--- src/rtl/cp0_exc.sv ---
// Coprocessor-0 exception/interrupt controller for the multicycle MIPS core.
// Holds SR (IM/EXL/IE), Cause (IP), EPC and PrId, raises intreq toward the
// controller, and serves mtc0/mfc0 accesses from the datapath.
module cp0_exc #(
   parameter logic [31:0] PRID     = 32'h0000_4D31,
   parameter logic [5:0]  IM_RESET = 6'b000000
) (
   input  logic        clk,
   input  logic        rst,
   input  logic [4:0]  addr,
   input  logic [31:0] din,
   input  logic        we,
   input  logic [31:0] pc_ret,
   input  logic [5:0]  hwint,
   input  logic        exl_set,
   input  logic        exl_clr,
   output logic [31:0] dout,
   output logic [31:0] epc,
   output logic        intreq
);

   localparam logic [4:0] ADDR_SR    = 5'd12;
   localparam logic [4:0] ADDR_CAUSE = 5'd13;
   localparam logic [4:0] ADDR_EPC   = 5'd14;
   localparam logic [4:0] ADDR_PRID  = 5'd15;

   logic [5:0]  im_q, im_d;
   logic        exl_q, exl_d;
   logic        ie_q, ie_d;
   logic [5:0]  ip_q, ip_d;
   logic [31:0] epc_q, epc_d;

   // Next-state: updates applied from lowest to highest priority so the
   // strongest source is the last assignment (we < exl_clr < exl_set).
   always_comb begin
      // NOTE: every target gets a default first; a path that leaves one
      // unassigned would infer a latch.
      im_d  = im_q;
      exl_d = exl_q;
      ie_d  = ie_q;
      epc_d = epc_q;
      ip_d  = hwint;            // one register stage, no hwint->intreq path

      if (we && addr == ADDR_SR) begin
         im_d  = din[15:10];
         exl_d = din[1];
         ie_d  = din[0];
      end
      if (we && addr == ADDR_EPC) begin
         epc_d = {din[31:2], 2'b00};
      end
      if (exl_clr) begin
         exl_d = 1'b0;
      end
      if (exl_set) begin
         // Nested entry beats eret; IM/IE from a concurrent SR write survive.
         exl_d = 1'b1;
         epc_d = {pc_ret[31:2], 2'b00};
      end
   end

   // State register with synchronous reset overriding every other input.
   always_ff @(posedge clk) begin
      // NOTE: sequential state uses non-blocking assignments so all registers
      // update together from the same pre-edge values.
      if (rst) begin
         // NOTE: every register here is architecturally visible, so all of
         // them are reset; there is no storage array left uninitialised.
         im_q  <= IM_RESET;
         exl_q <= 1'b0;
         ie_q  <= 1'b0;
         ip_q  <= 6'b000000;
         epc_q <= 32'h0000_0000;
      end else begin
         im_q  <= im_d;
         exl_q <= exl_d;
         ie_q  <= ie_d;
         ip_q  <= ip_d;
         epc_q <= epc_d;
      end
   end

   // mfc0 read mux; reflects pre-edge state, so a same-cycle write reads old.
   always_comb begin
      dout = 32'h0000_0000;
      case (addr)
         ADDR_SR:    dout = {16'b0, im_q, 8'b0, exl_q, ie_q};
         ADDR_CAUSE: dout = {16'b0, ip_q, 10'b0};
         ADDR_EPC:   dout = epc_q;
         ADDR_PRID:  dout = PRID;
         default:    dout = 32'h0000_0000;
      endcase
   end

   assign epc    = epc_q;
   assign intreq = (|(ip_q & im_q)) & ie_q & ~exl_q;

endmodule
--- config.mk ---
export PLATFORM = ihp-sg13g2
export DESIGN_NAME = cp0_exc
export DESIGN_NICKNAME = d
export VERILOG_FILES = /design/src/rtl/cp0_exc.sv
export SDC_FILE = /design/constraint.sdc
export NUM_CORES = 1
export LEC_CHECK = 0
export ABC_CLOCK_PERIOD_IN_PS = 1900
export BUFFER_PORTS_ARGS = -buffer_cell sg13g2_buf_2
export CORE_MARGIN = 20
export CORE_UTILIZATION = 35
export DETAILED_ROUTE_END_ITERATION = 8
export HOLD_SLACK_MARGIN = 0.05
export PLACE_DENSITY_LB_ADDON = 0.08
export REMOVE_ABC_BUFFERS = 1
export SLEW_MARGIN = 20
export SYNTH_ARGS = -nofsm -noshare
export SYNTH_HDL_FRONTEND = slang
export SYNTH_SLANG_ARGS = --single-unit
--- constraint.sdc ---
create_clock -name clk -period 1.9 [get_ports clk]
set_clock_uncertainty 0.2 [all_clocks]
set_input_delay 0.57 -clock clk [delete_from_list [all_inputs] [get_ports clk]]
set_output_delay 0.57 -clock clk [all_outputs]
set_load 0.05 [all_outputs]
==> reports/summary.txt <==
Final hold vios -> 0
Crit Path Max Fanout -> 6
Max-fanout violation count -> 0
R2R cell count -> 3
Final setup margin -> -0.153 ns
N_diodes -> 0
Worst-Skew Late Latency -> 0.22 ns
Io pins -> 145
Routed Metal3 length -> 6210 um
Die Y-Extent -> 163 um
Clock transition at path regs -> 0.04 ns
Layout area overhead -> 47.3%
Critical Path Sink -> dout[30]
CTS Buffer Depth -> 2
Register area share after synthesis -> 0.405
Total Wirelength -> 14200 um
Count of cell types in the netlist -> 32
Vias in the first global route -> 2958
Post-Syn Area -> 5320 sq um
Arrival @ worst endpoint -> 1.28 ns
Minimum clock period -> 2.05 ns
Most frequent cells in the layout -> buf_2 (117), nor3_2 (49), dfrbpq_1 (44), tiehi (44), buf_8 (41)
Tcrit/Tclk final -> 1.08
Place WS -> -0.210 ns
Slew headroom -> 0.901
Reg2reg end -> exl_q
WP data required -> 1.13 ns
Fill cells -> 830
Power Density -> 270 nW/um^2
F_max -> 487 MHz
Die X -> 163 um
Max VDD drop -> 4350 uV
Simple-gate portion of the synthesized area -> 0.434
1st-pass router iterations -> 4
Mapped Cells -> 291
Initial Utilization -> 0.370
Largest family of logic cells by synthesized area -> simple AND/OR/NAND/NOR gates
Reg2Reg Setup Slack -> 1.13 ns
LEAKAGE -> 466 nW
Hold_buf cts -> 0
Outcome -> complete, but fails checks
Total GRT Usage -> 0.0726
Hold Path Class -> reg -> reg
Synth warnings -> 1
Rows -> 31
RSZ-0062 raised after global routing -> yes
Routed Antenna Nets -> 0
R2r startpoint -> exl_q
Placer Congestion -> 0.552
Worst setup path class -> in -> out
Multi-input logic area -> 2740 sq um
Tap Count -> 0
Compound-cell area share of the yosys netlist -> 0.0340
Via/cell ratio -> 5.11
IO Port Bufs -> 140
Critical Path Sink Type -> primary output
Die area -> 26700 sq um
CTS Buf Count -> 9
Largest net degree at the start of global routing -> 9
DR iter-0 viols -> 96
Max cap viols -> 0
Slew Viols, Final -> 0
Final nets -> 593
XOR/XNOR Fraction of Synth Area -> 0
Sink Count -> 44
WL Metal2 -> 7910 um
Total grt overflow -> 0
Clock root buffer -> buf_4
Routed len/inst -> 27.6 um
Count of final setup violators -> 32
Setup TNS -> -4.13 ns
Critical path startpoint -> addr[3]
Reg area -> 2160 sq um
Failing checks -> negative setup slack
Share of cells above drive strength 1 -> 0.526
Metal4 WL -> 120 um
Least-Margin Pin Slew -> 0.249 ns
Commonest non-fill, non-tap cell in the layout -> buf_2
Residual DRC -> 0
Post-synthesis mux area share -> 0.0375
Mean Syn Cell Area -> 18.3 sq um
Initial antenna violation count -> 0
Core area -> 14400 sq um
CTS tree -> built
Detailed placement HPWL -> 11600 um
Setup crit start kind -> input port
H-tree depth -> 3
First-pass GRT wire length -> 21200 um
DR vias -> 2631
Seq cells post-synth -> 44
-- report_power, final --
group | total [mW] | switching (mW) | internal (mW)
Clock | 0.407 | 0.226 | 0.181
Combinational | 0.379 | 0.218 | 0.162
Sequential | 1.33 | 0.0280 | 1.30
-- area by class of cell --
cell class / instances / area share
multi-input cells: 205 / 0.349
repair buffers: 196 / 0.306
flip-flops and latches: 44 / 0.275
tie cells: 46 / 0.0426
clock buffers: 9 / 0.0167
inverters: 11 / 0.00786
clock inverters: 4 / 0.00278
-- worst min-delay path by stage --
| stage | start | end | slack [ns] | cells after the start |
|---|---|---|---|---|
| floorplan | exl_q | exl_q | 0.16 | 3 |
| CTS | epc[6] | epc[6] | 0.20 | 2 |
| global placement | epc[2] | epc[2] | 0.17 | 2 |
| detailed placement | epc[5] | epc[5] | 0.18 | 2 |
| finish | epc[6] | epc[6] | 0.19 | 2 |
| global route | epc[6] | epc[6] | 0.20 | 2 |
-- per-stage QoR --
step                total power, mW  cell area, sq um  utilization  hold WS, ns  instances
global placement               1.70              7030        0.489        0.168        499
finish                         2.12              7840        0.545        0.190        515
detailed placement             1.71              7030        0.489        0.179        499
floorplan                      1.53              5240            -        0.156        306
CTS                            2.14              7780        0.540        0.195        513
global route                   2.21              7840        0.545        0.202        515
-- registers in the layout (all words and copies together) (netlist names) --
register  cells
epc          30
im_q          6
ip_q          6
exl_q         1
ie_q          1
-- cells in the mapped netlist (all sizes together) --
cell type / instances / share of area
o21ai: 1 / 0.0017
tielo: 1 / 0.0014
nand4: 1 / 0.0020
nand2: 1 / 0.0014
or2: 1 / 0.0017
nor3: 60 / 0.17
tiehi: 1 / 0.0014
a22oi: 6 / 0.012
nor2b: 6 / 0.010
a21oi: 7 / 0.012
nand3b: 2 / 0.0048
nor4: 31 / 0.12
dfrbpq: 44 / 0.40
nor2: 35 / 0.048
nand3: 3 / 0.0051
buf: 29 / 0.075
nand2b: 1 / 0.0027
mux2: 11 / 0.037
a221oi: 3 / 0.0082
and2: 33 / 0.057
inv: 11 / 0.012
and3: 3 / 0.0072
-- worst max-delay path, cell delays in order --
cell and delay, ns:
buf_8 0.05, and2_2 0.11, and3_2 0.22, buf_8 0.11, and2_1 0.11, buf_8 0.10
-- metal layers --
layer | GRT usage | up-vias | share of wire
Metal5 | 0 | - | 0
Metal4 | 0 | 0 | 0.0084
Metal3 | 0.113 | 23 | 0.44
Metal2 | 0.185 | 1153 | 0.56
Metal1 | - | 1455 | -
-- kinds of logic (layout without fill, tap and decap cells) --
kind of cell / after synthesis / after routing
and+or+nand+nor: 177 / 177
AOI/OAI and AO/OA: 17 / 17
buffers and inverters: 40 / 220
DFF: 44 / 44
other: 2 / 46
muxes: 11 / 11
-- timing repair --
| action | 4_1_cts | 5_1_grt |
|---|---|---|
| endpoints found under the setup margin | 32 | 32 |
| setup buffers | 1 | 2 |
| resized for setup | 79 | 10 |
| pin swaps | 6 | 4 |
No activity file was read; power rests on OpenSTA's default activity.
